This design was run with a modified .lib file in place of the original IHP SG13G2 PDK's. Gate delays, capacitances and power were changed (see the excerpt below), so these are not the results of the original IHP SG13G2. The PDK's .lef, .gds and wire RC files are unchanged.

[config.mk]
export PLATFORM = ihp-sg13g2
export DESIGN_NAME = alu_operand_loader
export DESIGN_NICKNAME = d
export VERILOG_FILES = /design/src/rtl/alu_operand_loader.sv
export SDC_FILE = /design/constraint.sdc
export NUM_CORES = 1
export LEC_CHECK = 0
export ABC_AREA = 1
export BUFFER_PORTS_ARGS = -buffer_cell sg13g2_buf_2
export CORE_AREA = 17 17 164 167
export CTS_CLUSTER_SIZE = 5
export DETAILED_ROUTE_END_ITERATION = 10
export DIE_AREA = 0 0 181 184
export LIB_FILES = /design/modified/sg13g2_stdcell_typ_1p20V_25C.lib
export PLACE_DENSITY = 0.93
export SYNTH_ARGS = -nofsm -noshare
export SYNTH_HDL_FRONTEND = slang
export SYNTH_SLANG_ARGS = --single-unit
[constraint.sdc]
create_clock -name CLK -period 2.5 [get_ports CLK]
set_input_delay 0.375 -clock CLK [delete_from_list [all_inputs] [get_ports CLK]]
set_output_delay 0.375 -clock CLK [all_outputs]
set_load 0.005 [all_outputs]
[src/rtl/alu_operand_loader.sv]
// Byte-serial operand entry front end for the 32-bit ALU: a debounced push button steps
// switch bytes into shadow registers and commits A, B and the opcode to the ALU in one edge.
module alu_operand_loader #(
   parameter int DEB_CNT = 1000000,
   parameter int CNT_W   = 20
) (
   input  logic        CLK,
   input  logic        Rst_n,
   input  logic [7:0]  SW,
   input  logic        Btn,
   input  logic        Clr,
   output logic [31:0] AA,
   output logic [31:0] BB,
   output logic [2:0]  ALU_OP,
   output logic        Valid,
   output logic        Commit,
   output logic [3:0]  Phase
);

   typedef enum logic [1:0] {
      S_A    = 2'b00,
      S_B    = 2'b01,
      S_OP   = 2'b10,
      S_DONE = 2'b11
   } state_t;

   // Button conditioning
   logic             btn_meta_reg;
   logic             btn_s_reg;
   logic [CNT_W-1:0] cnt_reg;
   logic             deb_reg;
   logic             deb_prev_reg;
   logic             step;

   // Entry state
   state_t       state_reg, state_next;
   logic [1:0]   idx_reg, idx_next;
   logic [31:0]  a_sh_reg, a_sh_next;
   logic [31:0]  b_sh_reg, b_sh_next;
   logic [31:0]  aa_reg, aa_next;
   logic [31:0]  bb_reg, bb_next;
   logic [2:0]   op_reg, op_next;
   logic         valid_reg, valid_next;
   logic         commit_reg, commit_next;

   // The debounced level only follows btn_s after DEB_CNT consecutive disagreeing cycles.
   always_ff @(posedge CLK) begin
      if (!Rst_n) begin
         btn_meta_reg <= 1'b0;
         btn_s_reg    <= 1'b0;
         cnt_reg      <= '0;
         deb_reg      <= 1'b0;
         deb_prev_reg <= 1'b0;
      end else begin
         btn_meta_reg <= Btn;
         btn_s_reg    <= btn_meta_reg;
         deb_prev_reg <= deb_reg;
         if (btn_s_reg == deb_reg) begin
            cnt_reg <= '0;
         end else if (cnt_reg == CNT_W'(DEB_CNT - 1)) begin
            deb_reg <= btn_s_reg;
            cnt_reg <= '0;
         end else begin
            cnt_reg <= cnt_reg + CNT_W'(1);
         end
      end
   end

   assign step = deb_reg & ~deb_prev_reg;

   always_ff @(posedge CLK) begin
      if (!Rst_n) begin
         state_reg  <= S_A;
         idx_reg    <= 2'd0;
         a_sh_reg   <= '0;
         b_sh_reg   <= '0;
         aa_reg     <= '0;
         bb_reg     <= '0;
         op_reg     <= '0;
         valid_reg  <= 1'b0;
         commit_reg <= 1'b0;
      end else begin
         state_reg  <= state_next;
         idx_reg    <= idx_next;
         a_sh_reg   <= a_sh_next;
         b_sh_reg   <= b_sh_next;
         aa_reg     <= aa_next;
         bb_reg     <= bb_next;
         op_reg     <= op_next;
         valid_reg  <= valid_next;
         commit_reg <= commit_next;
      end
   end

   always_comb begin
      state_next  = state_reg;
      idx_next    = idx_reg;
      a_sh_next   = a_sh_reg;
      b_sh_next   = b_sh_reg;
      aa_next     = aa_reg;
      bb_next     = bb_reg;
      op_next     = op_reg;
      valid_next  = valid_reg;
      commit_next = 1'b0;

      // Clr restarts entry but never disturbs what the ALU is currently computing on.
      if (Clr) begin
         state_next = S_A;
         idx_next   = 2'd0;
         a_sh_next  = '0;
         b_sh_next  = '0;
      end else if (step) begin
         case (state_reg)
            S_A: begin
               a_sh_next[{idx_reg, 3'b000} +: 8] = SW;
               idx_next = idx_reg + 2'd1;
               if (idx_reg == 2'd3) begin
                  state_next = S_B;
               end
            end
            S_B: begin
               b_sh_next[{idx_reg, 3'b000} +: 8] = SW;
               idx_next = idx_reg + 2'd1;
               if (idx_reg == 2'd3) begin
                  state_next = S_OP;
               end
            end
            S_OP: begin
               aa_next     = a_sh_reg;
               bb_next     = b_sh_reg;
               op_next     = SW[2:0];
               valid_next  = 1'b1;
               commit_next = 1'b1;
               idx_next    = 2'd0;
               state_next  = S_DONE;
            end
            S_DONE: begin
               state_next = S_A;
               idx_next   = 2'd0;
               a_sh_next  = '0;
               b_sh_next  = '0;
            end
            default: begin
               state_next = S_A;
               idx_next   = 2'd0;
            end
         endcase
      end
   end

   assign AA     = aa_reg;
   assign BB     = bb_reg;
   assign ALU_OP = op_reg;
   assign Valid  = valid_reg;
   assign Commit = commit_reg;
   assign Phase  = {state_reg, idx_reg};

endmodule

[ihp-sg13g2_excerpts/config.mk]
# Some lines of ihp-sg13g2/config.mk
# A value set with ?= is a default, which the design's own settings replace.
export DONT_USE_CELLS += \
sg13g2_lgcp_1 \
sg13g2_sighold \
sg13g2_slgcp_1 \
sg13g2_dfrbp_2
export IO_PLACER_V ?= Metal2
export IO_PLACER_H ?= Metal3
export CORE_MARGIN ?= 17.5
export PLACE_DENSITY ?= 0.65
export MIN_ROUTING_LAYER    ?= Metal2
export MAX_ROUTING_LAYER    ?= Metal5
[ihp-sg13g2_excerpts/tech.lef]
# Some lines of ihp-sg13g2/lef/sg13g2_tech.lef
LAYER Metal2
  TYPE ROUTING ;
  DIRECTION VERTICAL ;
  PITCH 0.48 ;
  WIDTH 0.20 ;
END Metal2
LAYER Metal3
  TYPE ROUTING ;
  DIRECTION HORIZONTAL ;
  PITCH 0.42 ;
  WIDTH 0.20 ;
END Metal3
LAYER Metal4
  TYPE ROUTING ;
  DIRECTION VERTICAL ;
  PITCH 0.48 ;
  WIDTH 0.20 ;
END Metal4
LAYER Metal5
  TYPE ROUTING ;
  DIRECTION HORIZONTAL ;
  PITCH 0.42 ;
  WIDTH 0.20 ;
END Metal5
# Some lines of ihp-sg13g2/lef/sg13g2_stdcell.lef
SITE CoreSite
  CLASS CORE ;
  SIZE 0.48 BY 3.78 ;
END CoreSite
[ihp-sg13g2_excerpts/setRC.tcl]
# Some lines of ihp-sg13g2/setRC.tcl
# Resistance in kohm and capacitance in pF, per um of wire. Final timing uses extracted values instead.
set_layer_rc -layer Metal2 -resistance 2.53519E-03 -capacitance 1.69121E-04
set_layer_rc -layer Metal3 -resistance 1.54329E-03 -capacitance 1.82832E-04
set_layer_rc -layer Metal4 -resistance 6.31424E-04 -capacitance 1.66454E-04
set_layer_rc -layer Metal5 -resistance 6.84051E-04 -capacitance 8.57431E-05
set_wire_rc -signal -resistance 2.07259E-03 -capacitance 1.73072E-04
set_wire_rc -clock -resistance 2.48603E-03 -capacitance 1.44812E-04
[ihp-sg13g2_excerpts/modified/cells.lib]
/* modified .lib (not the original values) */
/* Excerpt of the modified library that the flow read. It holds, for a selection of cell families,
   the type with the most instances after synthesis of the first run. It also covers part of the
   worst setup path after layout of the first run. Delay tables are given for some arcs of that
   path, cut to the rows and columns near its slews and loads. Of an arc's conditions, only those
   that set its delay on the path are kept. Further tables are examples, with their first few index
   points only. Everything else is left out. */
/* /design/modified/sg13g2_stdcell_typ_1p20V_25C.lib (modified) */
library (sg13g2_stdcell_typ_1p20V_25C) {
  delay_model : table_lookup;
  capacitive_load_unit (1,pf);
  leakage_power_unit : "1pW";
  time_unit : "1ns";
  voltage_unit : "1V";
  input_threshold_pct_fall : 50;
  input_threshold_pct_rise : 50;
  nom_voltage : 1.2;
  output_threshold_pct_fall : 50;
  output_threshold_pct_rise : 50;
  slew_lower_threshold_pct_fall : 20;
  slew_lower_threshold_pct_rise : 20;
  slew_upper_threshold_pct_fall : 80;
  slew_upper_threshold_pct_rise : 80;
  power_lut_template (POWER_7x7ds1) {
    variable_1 : input_transition_time;
    variable_2 : total_output_net_capacitance;
  }
  lu_table_template (TIMING_DELAY_7x7ds1) {
    variable_1 : input_net_transition;
    variable_2 : total_output_net_capacitance;
  }
  power_lut_template (passive_POWER_7x1ds1) {
    variable_1 : input_transition_time;
  }
  cell (sg13g2_a21oi_1) {
    area : 9.072;
    cell_leakage_power : 156.833;
    pin (Y) {
      direction : "output";
      function : "!((A1*A2)+B1)";
      max_capacitance : 0.3;
      timing () {
        related_pin : "B1";
        timing_sense : negative_unate;
        timing_type : combinational;
        when : "(A1 * !A2)";
        cell_fall (TIMING_DELAY_7x7ds1) {
          index_1 ("0.0966, 0.174");
          index_2 ("0.001, 0.0234");
          values ( \
            "0.029072, 0.0795452", \
            "0.036724, 0.102313" \
          );
        }
      }
      internal_power () {
        related_pin : "B1";
        rise_power (POWER_7x7ds1) {
          index_1 ("0.0186, 0.0966");
          index_2 ("0.001, 0.0234, 0.039");
          values ( \
            "0.00196225, 0.00235377, 0.00231765", \
            "0.00191024, 0.00213601, 0.00217803" \
          );
        }
      }
    }
    pin (A1) {
      direction : "input";
      capacitance : 0.00280295;
      rise_capacitance : 0.00277691;
      fall_capacitance : 0.00282899;
    }
    pin (A2) {
      direction : "input";
      capacitance : 0.00283603;
      rise_capacitance : 0.00287911;
      fall_capacitance : 0.00279294;
    }
    pin (B1) {
      direction : "input";
      capacitance : 0.00267681;
      rise_capacitance : 0.00274238;
      fall_capacitance : 0.00261124;
    }
  }
  cell (sg13g2_buf_1) {
    area : 7.2576;
    cell_leakage_power : 161.063;
    pin (X) {
      direction : "output";
      function : "A";
      max_capacitance : 0.3;
      timing () {
        related_pin : "A";
        timing_sense : positive_unate;
        timing_type : combinational;
        cell_fall (TIMING_DELAY_7x7ds1) {
          index_1 ("0.0186, 0.0966, 0.174, 0.3294");
          index_2 ("0.0234, 0.039");
          values ( \
            "0.121917, 0.161335", \
            "0.160614, 0.200106", \
            "0.184714, 0.22433", \
            "0.219886, 0.259394" \
          );
        }
      }
    }
    pin (A) {
      direction : "input";
      capacitance : 0.00167491;
      rise_capacitance : 0.00169662;
      fall_capacitance : 0.0016532;
    }
  }
  cell (sg13g2_dfrbpq_1) {
    area : 48.9888;
    cell_leakage_power : 1026.14;
    pin (Q) {
      direction : "output";
      function : "IQ";
      max_capacitance : 0.3;
      timing () {
        related_pin : "CLK";
        timing_sense : non_unate;
        timing_type : rising_edge;
        cell_rise (TIMING_DELAY_7x7ds1) {
          index_1 ("0.0186, 0.0966, 0.174");
          index_2 ("0.001, 0.0234, 0.039, 0.0648");
          values ( \
            "0.109418, 0.155089, 0.18541, 0.235719", \
            "0.135718, 0.181791, 0.212194, 0.262252", \
            "0.153686, 0.199675, 0.23007, 0.28012" \
          );
        }
      }
    }
    pin (CLK) {
      direction : "input";
      capacitance : 0.00271429;
      rise_capacitance : 0.00290996;
      fall_capacitance : 0.002486;
      internal_power () {
        rise_power (passive_POWER_7x1ds1) {
          index_1 ("0.0186, 0.0966, 0.174");
          values ( \
            "0.00872697, 0.0084218, 0.00844265" \
          );
        }
      }
    }
    pin (D) {
      direction : "input";
      capacitance : 0.00139123;
      rise_capacitance : 0.00138134;
      fall_capacitance : 0.00140113;
    }
    pin (RESET_B) {
      direction : "input";
      capacitance : 0.00498493;
      rise_capacitance : 0.00499466;
      fall_capacitance : 0.00497681;
    }
    ff (IQ,IQN) {
      clear : "RESET_B'";
      clocked_on : "CLK";
      next_state : "D";
    }
  }
  cell (sg13g2_inv_1) {
    area : 5.4432;
    cell_leakage_power : 124.746;
    pin (Y) {
      direction : "output";
      function : "!(A)";
      max_capacitance : 0.3;
      timing () {
        related_pin : "A";
        timing_sense : negative_unate;
        timing_type : combinational;
        cell_rise (TIMING_DELAY_7x7ds1) {
          index_1 ("0.0186, 0.0966");
          index_2 ("0.001, 0.0234");
          values ( \
            "0.0146009, 0.0602768", \
            "0.0282817, 0.0904391" \
          );
        }
      }
    }
    pin (A) {
      direction : "input";
      capacitance : 0.00283878;
      rise_capacitance : 0.00289001;
      fall_capacitance : 0.00278755;
    }
  }
  cell (sg13g2_nand2_1) {
    area : 7.2576;
    cell_leakage_power : 148.679;
    pin (Y) {
      direction : "output";
      function : "!(A*B)";
      max_capacitance : 0.3;
    }
    pin (A) {
      direction : "input";
      capacitance : 0.00256848;
      rise_capacitance : 0.0026056;
      fall_capacitance : 0.00253136;
    }
    pin (B) {
      direction : "input";
      capacitance : 0.00265053;
      rise_capacitance : 0.00275547;
      fall_capacitance : 0.00254558;
    }
  }
  cell (sg13g2_nand3b_1) {
    area : 12.7008;
    pin (Y) {
      direction : "output";
      function : "!(!A_N*B*C)";
      max_capacitance : 0.3;
      timing () {
        related_pin : "B";
        timing_sense : negative_unate;
        timing_type : combinational;
        cell_fall (TIMING_DELAY_7x7ds1) {
          index_1 ("0.0186, 0.0966, 0.174, 0.3294");
          index_2 ("0.039, 0.0648");
          values ( \
            "0.205736, 0.316668", \
            "0.230203, 0.34141", \
            "0.253841, 0.365455", \
            "0.297703, 0.412551" \
          );
        }
      }
    }
    pin (A_N) {
      direction : "input";
      capacitance : 0.00197808;
      rise_capacitance : 0.00200474;
      fall_capacitance : 0.00195141;
    }
    pin (B) {
      direction : "input";
      capacitance : 0.00264605;
      rise_capacitance : 0.00274012;
      fall_capacitance : 0.00255197;
    }
    pin (C) {
      direction : "input";
      capacitance : 0.00266096;
      rise_capacitance : 0.00276892;
      fall_capacitance : 0.00255299;
    }
  }
  cell (sg13g2_nor2_1) {
    area : 7.2576;
    cell_leakage_power : 118.581;
    pin (Y) {
      direction : "output";
      function : "!(A+B)";
      max_capacitance : 0.3;
    }
    pin (A) {
      direction : "input";
      capacitance : 0.00209807;
      rise_capacitance : 0.0020784;
      fall_capacitance : 0.00211773;
    }
    pin (B) {
      direction : "input";
      capacitance : 0.00201415;
      rise_capacitance : 0.00206501;
      fall_capacitance : 0.00196328;
    }
  }
  cell (sg13g2_nor2b_1) {
    area : 9.072;
    pin (Y) {
      direction : "output";
      function : "!(A+!B_N)";
      max_capacitance : 0.3;
      timing () {
        related_pin : "B_N";
        timing_sense : positive_unate;
        timing_type : combinational;
        cell_rise (TIMING_DELAY_7x7ds1) {
          index_1 ("0.0186, 0.0966, 0.174");
          index_2 ("0.0234, 0.039");
          values ( \
            "0.146303, 0.210956", \
            "0.170629, 0.23548", \
            "0.186283, 0.25111" \
          );
        }
      }
    }
    pin (A) {
      direction : "input";
      capacitance : 0.0020172;
      rise_capacitance : 0.00206819;
      fall_capacitance : 0.00196621;
    }
    pin (B_N) {
      direction : "input";
      capacitance : 0.00156349;
      rise_capacitance : 0.00158433;
      fall_capacitance : 0.00154266;
    }
  }
  cell (sg13g2_o21ai_1) {
    area : 9.072;
    cell_leakage_power : 259.612;
    pin (Y) {
      direction : "output";
      function : "!((A1+A2)*B1)";
      max_capacitance : 0.3;
      timing () {
        related_pin : "A2";
        timing_sense : negative_unate;
        timing_type : combinational;
        cell_rise (TIMING_DELAY_7x7ds1) {
          index_1 ("0.0186, 0.0966, 0.174");
          index_2 ("0.001, 0.0234");
          values ( \
            "0.0672564, 0.248819", \
            "0.101082, 0.289791", \
            "0.124823, 0.329814" \
          );
        }
      }
      internal_power () {
        related_pin : "B1";
        rise_power (POWER_7x7ds1) {
          index_1 ("0.0186, 0.0966");
          index_2 ("0.001, 0.0234");
          values ( \
            "0.0019678, 0.00256453", \
            "0.00178959, 0.00229028" \
          );
        }
      }
    }
    pin (A1) {
      direction : "input";
      capacitance : 0.00286582;
      rise_capacitance : 0.00294455;
      fall_capacitance : 0.00278708;
    }
    pin (A2) {
      direction : "input";
      capacitance : 0.00283951;
      rise_capacitance : 0.00299841;
      fall_capacitance : 0.00268061;
    }
    pin (B1) {
      direction : "input";
      capacitance : 0.00272819;
      rise_capacitance : 0.00280468;
      fall_capacitance : 0.00265169;
    }
  }
  cell (sg13g2_tiehi) {
    area : 7.2576;
    cell_leakage_power : 70.26;
    pin (L_HI) {
      direction : "output";
      function : "1";
    }
  }
  cell (sg13g2_xnor2_1) {
    area : 14.5152;
    cell_leakage_power : 471.336;
    pin (Y) {
      direction : "output";
      function : "!(A^B)";
      max_capacitance : 0.3;
      timing () {
        related_pin : "A";
        timing_sense : non_unate;
        timing_type : combinational;
        cell_rise (TIMING_DELAY_7x7ds1) {
          index_1 ("0.0186, 0.0966");
          index_2 ("0.001, 0.0234, 0.039");
          values ( \
            "0.0538521, 0.184551, 0.273584", \
            "0.0811184, 0.216397, 0.30579" \
          );
        }
      }
    }
    pin (A) {
      direction : "input";
      capacitance : 0.00562179;
      rise_capacitance : 0.00565498;
      fall_capacitance : 0.0055886;
    }
    pin (B) {
      direction : "input";
      capacitance : 0.00508831;
      rise_capacitance : 0.00510961;
      fall_capacitance : 0.00506701;
    }
  }
}
Results with the modified .lib:
### The excerpt's cells in the synthesized netlist of the first run

Instances and area:

| cell | count | area of all instances (um^2) |
|---|---|---|
| dfrbpq_1 | 161 | 7887.2 |
| a21oi_1 | 135 | 1224.7 |
| inv_1 | 118 | 642.3 |
| nand2_1 | 106 | 769.3 |
| o21ai_1 | 88 | 798.3 |
| nor2_1 | 80 | 580.6 |
| buf_1 | 43 | 312.1 |
| nor2b_1 | 10 | 90.7 |
| xnor2_1 | 1 | 14.5 |
| nand3b_1 | 1 | 12.7 |
| tiehi | 1 | 7.3 |
| other types (9) | 44 | 444.5 |
| total | 788 | 12784.3 |

### Slew, load and delay along the final worst setup path of the first run

With extracted wires. A load is pins plus wire; the timer also models wire resistance, so a delay can differ from the table's value at that load.

| launch | value |
|---|---|
| path type | register to register |
| clock arrival at the launching flip-flop | 0.3756 ns |

Arcs:

| cell | arc | edges | wire delay to the input (ns) | input transition (ns) | output load (pF) | cell delay (ns) | output arrival (ns) |
|---|---|---|---|---|---|---|---|
| dfrbpq_1 | CLK -> Q | rise -> rise | 0.0000 | 0.0270 | 0.0273 | 0.1652 | 0.5407 |
| nor2b_1 | B_N -> Y | rise -> rise | 0.0007 | 0.0816 | 0.0253 | 0.1736 | 0.7150 |
| nand3b_1 | B -> Y | rise -> fall | 0.0002 | 0.1581 | 0.0452 | 0.2753 | 0.9905 |
| buf_1 | A -> X | fall -> fall | 0.0012 | 0.2800 | 0.0334 | 0.2336 | 1.2252 |
| buf_1 | A -> X | fall -> fall | 0.0010 | 0.1257 | 0.0314 | 0.1896 | 1.4158 |
| buf_1 | A -> X | fall -> fall | 0.0004 | 0.1170 | 0.0254 | 0.1719 | 1.5882 |
| o21ai_1 | A2 -> Y | fall -> rise | 0.0002 | 0.0965 | 0.0065 | 0.1476 | 1.7360 |
| a21oi_1 | B1 -> Y | rise -> fall | 0.0001 | 0.1219 | 0.0032 | 0.0371 | 1.7732 |

| end of the path | value |
|---|---|
| arrival time | 1.7732 ns |
| data required time | 2.7948 ns |
| setup slack | 1.0216 ns |

Results with the modified .lib:
==> results of run 1 <==
## stage by stage
stage	utilization (%)	setup slack, ns
detailed placement	68.4	0.845
global route	75.4	0.926
floorplan	-	1.43
CTS	75.4	1.04
global placement	68.4	0.902
finish	75.4	1.02
## synthesized netlist by cell type (all sizes together)
master / number
tiehi: 1
nand3b: 1
nand2: 108
a21o: 1
a21oi: 135
dfrbpq: 161
nand4: 2
nor2b: 11
o21ai: 88
inv: 118
nand3: 5
nor3: 28
xnor2: 1
nor2: 80
nor4: 1
buf: 47
## layout by cell type (no fill, tap or decap), drive strengths merged
master  instances
tiehi         161
nand3b          1
nand3           5
o21ai          88
nor2b          11
nand4           2
inv           119
a21oi         135
xnor2           1
nor2           80
dfrbpq        161
nand2         108
a21o            1
nor4            1
buf           189
nor3           28
## power by group
part           internal (mW)  total (mW)  switching, mW
registers               2.76        2.76       0.000729
clock network           1.40        2.17          0.770
logic                 0.0162      0.0931         0.0768
## final timing paths
path | to | slack, ns | depth (start not counted)
setup / recovery | BB[6]$_SDFFE_PN0P_ | 1.02 | 7
setup reg to reg | BB[6]$_SDFFE_PN0P_ | 1.02 | 7
hold reg to reg | cnt_reg[0]$_SDFF_PP0_ | 0.19 | 1
hold / removal | btn_meta_reg$_SDFF_PN0_ | 0.13 | 3
## cells by family after synthesis
logic type             share of synthesized area (%)
AO/OA/AOI/OAI                                   15.9
AND/OR/NAND/NOR                                 14.5
XOR/XNOR                                       0.114
flip-flops                                      61.7
buffers and inverters                           7.75
other                                         0.0568
## final cells by class
cell class	count	area [um^2]
Inverter	118	642
Clock buffer	49	1500
Clock inverter	1	5.44
Multi-Input combinational cell	461	3900
Tie cell	161	1170
Timing Repair Buffer	140	1170
Sequential cell	161	7890
Fill cell	808	5310
## worst register-to-register path, delay by kind of cell (launching register included)
kind | cells | stage delay (ns)
compound gates | 2 | 0.19
simple gates | 2 | 0.45
flops | 1 | 0.17
buf+inv | 3 | 0.59
## per-layer routing
metal | up-vias | wire, um | track usage [%]
Metal1 | 3097 | - | -
Metal5 | - | 25 | 0
Metal2 | 2861 | 13700 | 29.9
Metal4 | 8 | 2280 | 0.895
Metal3 | 345 | 11000 | 15.6
==> impl_metrics.csv, run 1 <==
group,metric,value,unit
final_layout,antenna_cells,0,
worst_setup_path,cp.required,2.79,ns
placement,hpwl,17900,um
route,ant_nets,0,
clock_network,cts_resized,0,
route,drt-initial-drc-count,508,
worst_setup_path,cpMaxStageDelayCell,"nand3b_1",
clock_network,cts_root_buffer,"buf_8",
sta,slew_viol_final,0,
final_layout,finalNonFillerCells,1091,
floorplan,die_w,181,um
final_layout,postLayoutCellArea,0.0163,mm^2
clock_network,cts_inserted_buffers,49,
worst_setup_path,r2r_start,"deb_reg$_SDFFE_PN0P_",
floorplan,die_y,184,um
worst_hold_path,hold_path_class,"in2reg",
clock_network,cts.hold.buffers_added,0,
floorplan,rows,39,
sta,fin_setup_tns,0,ns
route,detail_route.first_pass.iterations,5,
placement,dp_cells,1041,
sta,drv_fanout,1,
synthesis,yosys-top-cells-area,"dfrbpq_1 62%, a21oi_1 9.6%, o21ai_1 6.2%",
worst_hold_path,min_from,"Btn",
final_layout,final_nets,1104,
route,num_vias,6311,
synthesis,yosys_warnings,1,
sta,whs,0.127,ns
worst_setup_path,worstSetupPathType,"reg2reg",
worst_setup_path,cp-startpoint,"deb_reg$_SDFFE_PN0P_",
worst_setup_path,critPathTopFamily,"buffers and inverters",
worst_setup_path,critPathMaxStageDelay,0.28,ns
worst_setup_path,worstPathArrival,1.77,ns
sta,fmax,0.676,GHz
worst_setup_path,end_kind,"flop",
floorplan,start_util,59.2,%
synthesis,netlist_instances,788,
route,vias_per_cell,5.78,
worst_setup_path,critPathLaunchType,"flop",
final_layout,syn_to_final_growth,27.3,%
clock_network,cts_setup_buffers,0,
route,wirelength,27000,um
pwr,power,5.02,mW
floorplan,ios,85,
global_route,grt_overflow_total,0,
job,maxCapViolations,0,
sta,rsz0062_at_grt,"false",
synthesis,avgSynthCellArea,16.2,um^2
outcome,violations,"fanout limit",
global_route,track_usage,11.1,%
worst_setup_path,cpMostUsedCell,"buf_1",
synthesis,ys_ff_latch,161,
synthesis,yosysTopAreaCell,"dfrbpq_1",
placement,place_congestion,0.492,
worst_setup_path,crit_chain,"nor2b_1 -> nand3b_1 -> buf_1 -> buf_1 -> buf_1 -> o21ai_1 -> a21oi_1",
synthesis,synth_top_cell_area_share,61.7,%
placement,dpl_cell_area,0.0148,mm^2
clock_network,htree_levels,5,
sta,fin_crit_sh,59.1,%
floorplan,core,0.0216,mm^2
sta,worstMarginPinSlew,0.525,ns
final_layout,final_layout_size_suffix_gt1_share,12.8,%
clock_network,path_clk_slew,0.03,ns
sta,clock_skew,0.00912,ns
placement,place.port_buffers,84,
sta,hold_violations,0,
clock_network,cts.sinks,161,
outcome,status,"complete, but fails checks",
synthesis,synth.distinct_cells,20,
pwr,vdd_drop_max,11.4,mV
clock_network,tritoncts,"built",
pwr,p_leak,649,nW
floorplan,num_tap_cells,0,
sta,finalSetupViolCount,0,
pwr,powerDensity,308,mW/mm^2
synthesis,ys_seq_area_share,61.7,%
synthesis,syn_area,0.0128,mm^2
global_route,grt_pass1_vias,6178,
route,wl_per_cell,24.7,um
sta,slew_headroom,79.0,%
worst_setup_path,crit_path_max_fanout,8,
route,drc,0,
global_route,grt_max_degree,17,
global_route,antenna_found_initial,0,
sta,post-route-min-period,1.48,ns
clock_network,clock_latency,0.38,ns
global_route,grt_pass1_wl,42300,um
worst_setup_path,worstPathBufferInverterCount,3,
clock_network,clk_path_buf_depth,3,
floorplan,die-area,0.0333,mm^2
Note: power is estimated with default switching activity, not from simulation.
==> run 2: changes to the inputs <==
CORE_AREA = 17 17 175 178   (was 17 17 164 167)
DIE_AREA = 0 0 192 195   (was 0 0 181 184)
PLACE_DENSITY = 0.86   (was 0.93)
clock period = 1.2 ns   (was 2.5 ns; I/O delays follow)
Results with the modified .lib:
==> run 2 against run 1 <==
  * The run still ends with fanout limit unresolved
  * Clock skew up 0.0057 ns
  * Non-clock buffer count up 21
  * Worst setup slack worse by 0.94 ns
  * Final area up 1.3%
  * Sequential power up 110%
  * Register-to-register slack worse by 0.92 ns
  * Combinational power up 120%
  * Global-route usage down 2.3 points
==> impl_metrics.csv, run 2 (synthesis gave the netlist of run 1 again) <==
group,metric,value,unit
sta,fin_crit_sh,92.8,%
placement,place_congestion,0.511,
pwr,net-switching-power,1.72,mW
worst_setup_path,crit_path_max_fanout,7,
final_layout,layout_common_cells,"161 x dfrbpq_1, 161 x tiehi, 135 x a21oi_1, 119 x inv_1, 106 x nand2_1",
sta,clock_skew,0.0148,ns
worst_setup_path,crit_chain,"dlygate4sd3_1 -> buf_2 -> buf_1 -> buf_1 -> buf_1 -> o21ai_1 -> a21oi_1",
worst_hold_path,whs_endpoint,"b_sh_reg[23]$_SDFFE_PP0P_",
final_layout,syn_to_final_growth,29.0,%
route,detail_route.first_pass.iterations,5,
final_layout,finalNonFillerCells,1112,
outcome,status,"complete, but fails checks",
clock_network,path_clk_slew,0.03,ns
sta,finalSetupViolCount,0,
worst_setup_path,worstSetupPathType,"in2reg",
worst_setup_path,critPathMaxStageDelay,0.39,ns
job,maxCapViolations,0,
worst_hold_path,min_from,"Clr",
pwr,pwr-share-comb,1.9,%
pwr,internal_power,8.70,mW
floorplan,die_y,195,um
clock_network,htree_levels,5,
sta,slew_headroom,79.5,%
worst_setup_path,r2r_start,"cnt_reg[0]$_SDFF_PP0_",
sta,fmax,0.898,GHz
final_layout,antenna_cells,0,
worst_setup_path,end_kind,"flop",
floorplan,rows,42,
floorplan,num_tap_cells,0,
final_layout,final_layout_size_suffix_gt1_share,13.4,%
global_route,grt_pass1_vias,6096,
floorplan,core,0.0250,mm^2
global_route,track_usage,8.74,%
floorplan,die_w,192,um
placement,place.port_buffers,84,
pwr,powerDensity,632,mW/mm^2
route,wirelength,24800,um
clock_network,cts.sinks,161,
worst_setup_path,r2r_slack,0.10,ns
sta,rsz0062_at_grt,"true",
worst_hold_path,hold_path_class,"in2reg",
clock_network,cts_root_buffer,"buf_8",
placement,hpwl,18900,um
route,wl_per_cell,22.3,um
worst_hold_path,whs_path_depth,4,
global_route,antenna_found_initial,0,
floorplan,start_util,51.1,%
global_route,grt_pass1_wl,38300,um
clock_network,clock_latency,0.39,ns
clock_network,clk_path_buf_depth,3,
pwr,vdd_drop_max,9.33,mV
sta,drv_fanout,1,
sta,hold_violations,0,
pwr,power,10.4,mW
pwr,p_clk_share,42.9,%
worst_setup_path,cp.required,1.50,ns
worst_setup_path,cpMaxStageDelayCell,"dlygate4sd3_1",
final_layout,final_nets,1125,
outcome,violations,"fanout limit",
global_route,grt_max_degree,17,
worst_setup_path,worstPathArrival,1.41,ns
route,drc,0,
sta,slew_viol_final,0,
floorplan,ios,85,
worst_setup_path,critPathLaunchType,"input port",
pwr,p_leak,866,nW
worst_setup_path,r2r-end,"cnt_reg[16]$_SDFF_PP0_",
route,ant_nets,0,
global_route,grt_overflow_total,0,
route,drt-initial-drc-count,296,
sta,worstMarginPinSlew,0.515,ns
worst_setup_path,reg2regPathDepth,11,
pwr,power.share.switching,16.5,%
pwr,pwr-share-seq,55.1,%
route,num_vias,5955,
route,vias_per_cell,5.36,
sta,post-route-min-period,1.11,ns
clock_network,tritoncts,"built",
worst_setup_path,cpMostUsedCell,"buf_1",
placement,dp_cells,1051,
clock_network,cts_inserted_buffers,49,
floorplan,die-area,0.0374,mm^2
run 2: cell count changes in the layout (fill, tap and decap cells not counted), sizes merged:
cell,before,now
buf,189,205
dlygate4sd3,0,5
run 2: worst max-delay path, delay by kind of cell:
kind | cells | cell delay [ns]
AO/OA/AOI/OAI | 2 | 0.18
buffers and inverters | 5 | 1.05
run 2: power groups by stage:
stage | logic, mW | clock network [mW] | registers, mW
after floorplan | 0.119 | 0 | 5.79
after global placement | 0.171 | 0 | 5.80
after detailed placement | 0.176 | 0 | 5.80
after CTS | 0.185 | 4.52 | 5.74
after global routing | 0.230 | 4.77 | 5.74
final | 0.201 | 4.47 | 5.74
run 2: routing by layer:
layer   part of all wire [%]  track usage, %  vias up  routed length [um]
Metal4                   3.1           0.244        0                 775
Metal5                     0               0        -                   0
Metal2                    53            21.1     2668               13000
Metal1                     -               -     3145                   -
Metal3                    44            14.3      142               11000
run 2: layout make-up:
type                            instances  area, um^2
Clock inverter                          1        5.44
Multi-Input combinational cell        461        3900
Timing Repair Buffer                  161        1390
Tie cell                              161        1170
Sequential cell                       161        7890
Inverter                              118         642
Fill cell                            1186        8500
Clock buffer                           49        1500
run 2: worst max path at each step:
stage | end | start | cells past startpoint | slack (ns)
3_3_place_gp | BB[5]$_SDFFE_PN0P_ | deb_reg$_SDFFE_PN0P_ | 6 | 0.19
2_1_floorplan | b_sh_reg[24]$_SDFFE_PP0P_ | deb_reg$_SDFFE_PN0P_ | 11 | 0.29
5_1_grt | cnt_reg[19]$_SDFF_PP0_ | cnt_reg[0]$_SDFF_PP0_ | 11 | -0.02
4_1_cts | cnt_reg[19]$_SDFF_PP0_ | cnt_reg[0]$_SDFF_PP0_ | 11 | 0.10
3_5_place_dp | cnt_reg[19]$_SDFF_PP0_ | cnt_reg[0]$_SDFF_PP0_ | 11 | 0.12
6_report | BB[21]$_SDFFE_PN0P_ | Rst_n | 7 | 0.09
run 2: timing repair:
item / CTS / global route
setup buffers: 0 / 6
endpoints found under the hold margin: 7 / 0
setup endpoints to repair: 0 / 36
gates resized for setup: 0 / 5
hold buffers: 5 / 0
run 2: stage by stage:
stage	setup slack, ns	setup TNS [ns]	hold WS (ns)	utilization (%)	cell area (um^2)
after floorplan	0.286	0	0.165	-	13900
after global placement	0.194	0	0.174	59.4	14800
after detailed placement	0.116	0	0.183	59.4	14800
after CTS	0.100	0	0.0214	65.8	16400
after global routing	-0.0188	-0.0369	0.0148	66.0	16500
final	0.0865	0	0.0421	66.0	16500
==> run 3: changes to the inputs <==
clock period = 1 ns   (was 1.2 ns; I/O delays follow)
Results with the modified .lib:
==> run 3 against run 2 <==
  * Flip-flop and latch count is the same
  * Via count grew 1.1%
  * Sequential share of layout area shrank 0.88 points
  * Routed wire length grew 0.12%
  * Final area grew 1.9%
  * Count of clock-buffer cells in the layout is the same
  * Sequential power grew 20%
  * The flow finishes with violations (fanout limit, setup timing)
  * Highest routed layer is now Metal5
  * Clock skew shrank 0.0023 ns
==> impl_metrics.csv, run 3 (synthesis gave the netlist of run 1 again) <==
group,metric,value,unit
placement,place_congestion,0.509,
route,drt-initial-drc-count,373,
worst_setup_path,r2r_start,"cnt_reg[0]$_SDFF_PP0_",
floorplan,start_util,51.1,%
outcome,status,"complete, but fails checks",
worst_setup_path,cp-endpoint,"cnt_reg[13]$_SDFF_PP0_",
sta,clock_skew,0.0125,ns
worst_setup_path,crit_path_max_fanout,3,
global_route,track_usage,8.73,%
clock_network,cts_root_buffer,"buf_8",
sta,post-route-min-period,1.03,ns
final_layout,final_layout_size_suffix_gt1_share,16.0,%
sta,fin_crit_sh,103,%
sta,finalSetupViolCount,2,
route,detail_route.first_pass.iterations,4,
worst_setup_path,critPathLaunchType,"flop",
worst_setup_path,crit_chain,"nand2_2 -> nor3_2 -> nand4_1 -> nor3_2 -> nand3_1 -> nor3_2 -> buf_1 -> buf_2 -> buf_1 -> nor2_1 -> nor3_1",
floorplan,die_w,192,um
outcome,violations,"fanout limit, setup timing",
placement,place.port_buffers,84,
route,ant_nets,0,
route,wl_per_cell,21.8,um
global_route,grt_max_degree,17,
floorplan,die_y,195,um
worst_setup_path,worstPathArrival,1.32,ns
worst_setup_path,r2r-end,"cnt_reg[13]$_SDFF_PP0_",
worst_setup_path,end_kind,"flop",
floorplan,rows,42,
sta,fin_ws,-0.0266,ns
sta,worstMarginPinSlew,0.219,ns
worst_setup_path,r2r_slack,-0.03,ns
sta,hold_violations,0,
worst_setup_path,reg2regPathDepth,11,
pwr,vdd_drop_max,31.6,mV
pwr,p_leak,857,nW
worst_setup_path,worstSetupPathType,"reg2reg",
floorplan,core,0.0250,mm^2
global_route,grt_pass1_vias,5958,
final_layout,finalNonFillerCells,1138,
route,drc,0,
placement,hpwl,18000,um
floorplan,num_tap_cells,0,
worst_setup_path,cp.required,1.29,ns
clock_network,cts_inserted_buffers,49,
final_layout,layout_common_cells,"161 x tiehi, 159 x dfrbpq_1, 134 x a21oi_1, 118 x inv_1, 108 x buf_2",
worst_setup_path,cpMaxStageDelayCell,"dfrbpq_2",
final_layout,n_fill_cell,1138,
final_layout,final_common_cell,"tiehi",
floorplan,die-area,0.0374,mm^2
global_route,antenna_found_initial,0,
route,wirelength,24800,um
sta,rsz0062_at_grt,"true",
placement,place_ws,0.0299,ns
pwr,powerDensity,742,mW/mm^2
worst_setup_path,critPathMaxStageDelay,0.13,ns
route,num_vias,6019,
clock_network,htree_levels,5,
final_layout,antenna_cells,0,
worst_hold_path,hold_path_class,"in2reg",
sta,drv_fanout,1,
global_route,grt_overflow_total,0,
worst_setup_path,cpMostUsedCell,"nor3_2",
sta,fmax,0.974,GHz
global_route,grt_pass1_wl,38000,um
clock_network,tritoncts,"built",
floorplan,ios,85,
final_layout,final_core_util,67.3,%
placement,dp_cells,1062,
sta,fin_setup_tns,-0.0501,ns
job,maxCapViolations,0,
sta,slew_viol_final,0,
final_layout,final_nets,1151,
final_layout,syn_to_final_growth,31.5,%
clock_network,clk_path_buf_depth,3,
sta,slew_headroom,91.3,%
clock_network,path_clk_slew,0.03,ns
clock_network,cts.sinks,161,
clock_network,clock_latency,0.38,ns
route,vias_per_cell,5.29,
worst_setup_path,cp-startpoint,"cnt_reg[0]$_SDFF_PP0_",
run 3: worst max-delay path: cells and delay by family (launching register included):
kind	cells	cell delay [ns]
simple gates	8	0.56
buf+inv	3	0.27
flops	1	0.13
run 3: routing by layer:
metal	vias up	global-route usage [%]	wire length, um
Metal1	3198	-	-
Metal2	2652	21.9	13300
Metal3	167	13.7	10700
Metal4	2	0.0929	883
Metal5	-	0	3
run 3: how the worst min path moves through the flow:
stage                       startpoint                   endpoint  slack [ns]  cells past startpoint
2_1_floorplan  btn_meta_reg$_SDFF_PN0_       btn_s_reg$_SDFF_PN0_        0.16                      2
3_3_place_gp     cnt_reg[0]$_SDFF_PP0_      cnt_reg[0]$_SDFF_PP0_        0.17                      1
3_5_place_dp     cnt_reg[0]$_SDFF_PP0_      cnt_reg[0]$_SDFF_PP0_        0.18                      1
4_1_cts                          SW[3]   a_sh_reg[3]$_SDFFE_PP0P_       0.008                      5
5_1_grt                          SW[6]   a_sh_reg[6]$_SDFFE_PP0P_       0.009                      5
6_report                         SW[0]  a_sh_reg[16]$_SDFFE_PP0P_        0.03                      5
run 3: cell type report:
class	instances	area [um^2]	area share, %
Timing Repair Buffer	187	1670	9.91
Tie cell	161	1170	6.95
Sequential cell	161	7890	46.9
Clock buffer	49	1500	8.95
Multi-Input combinational cell	461	3930	23.4
Inverter	118	644	3.83
Clock inverter	1	5.44	0.0324
run 3: power breakdown:
part	internal, mW	switching (mW)
clock	3.50	1.85
sequential	6.89	0.00170
combinational	0.0522	0.186
total	10.4	2.04
run 3: per-stage QoR:
stage	power (mW)	hold WS, ns	instance area, um^2
2_1_floorplan	7.10	0.165	13900
3_3_place_gp	7.16	0.174	14900
3_5_place_dp	7.16	0.181	14900
4_1_cts	12.5	0.00824	16500
5_1_grt	12.8	0.00927	16800
6_report	12.5	0.0319	16800
run 3: what timing repair did:
action | 4_1_cts | 5_1_grt
endpoints found under the hold margin | 8 | 1
pin swaps | 0 | 10
setup buffers | 0 | 21
endpoints found under the setup margin | 1 | 81
hold buffers | 4 | 1
gates resized for setup | 1 | 32
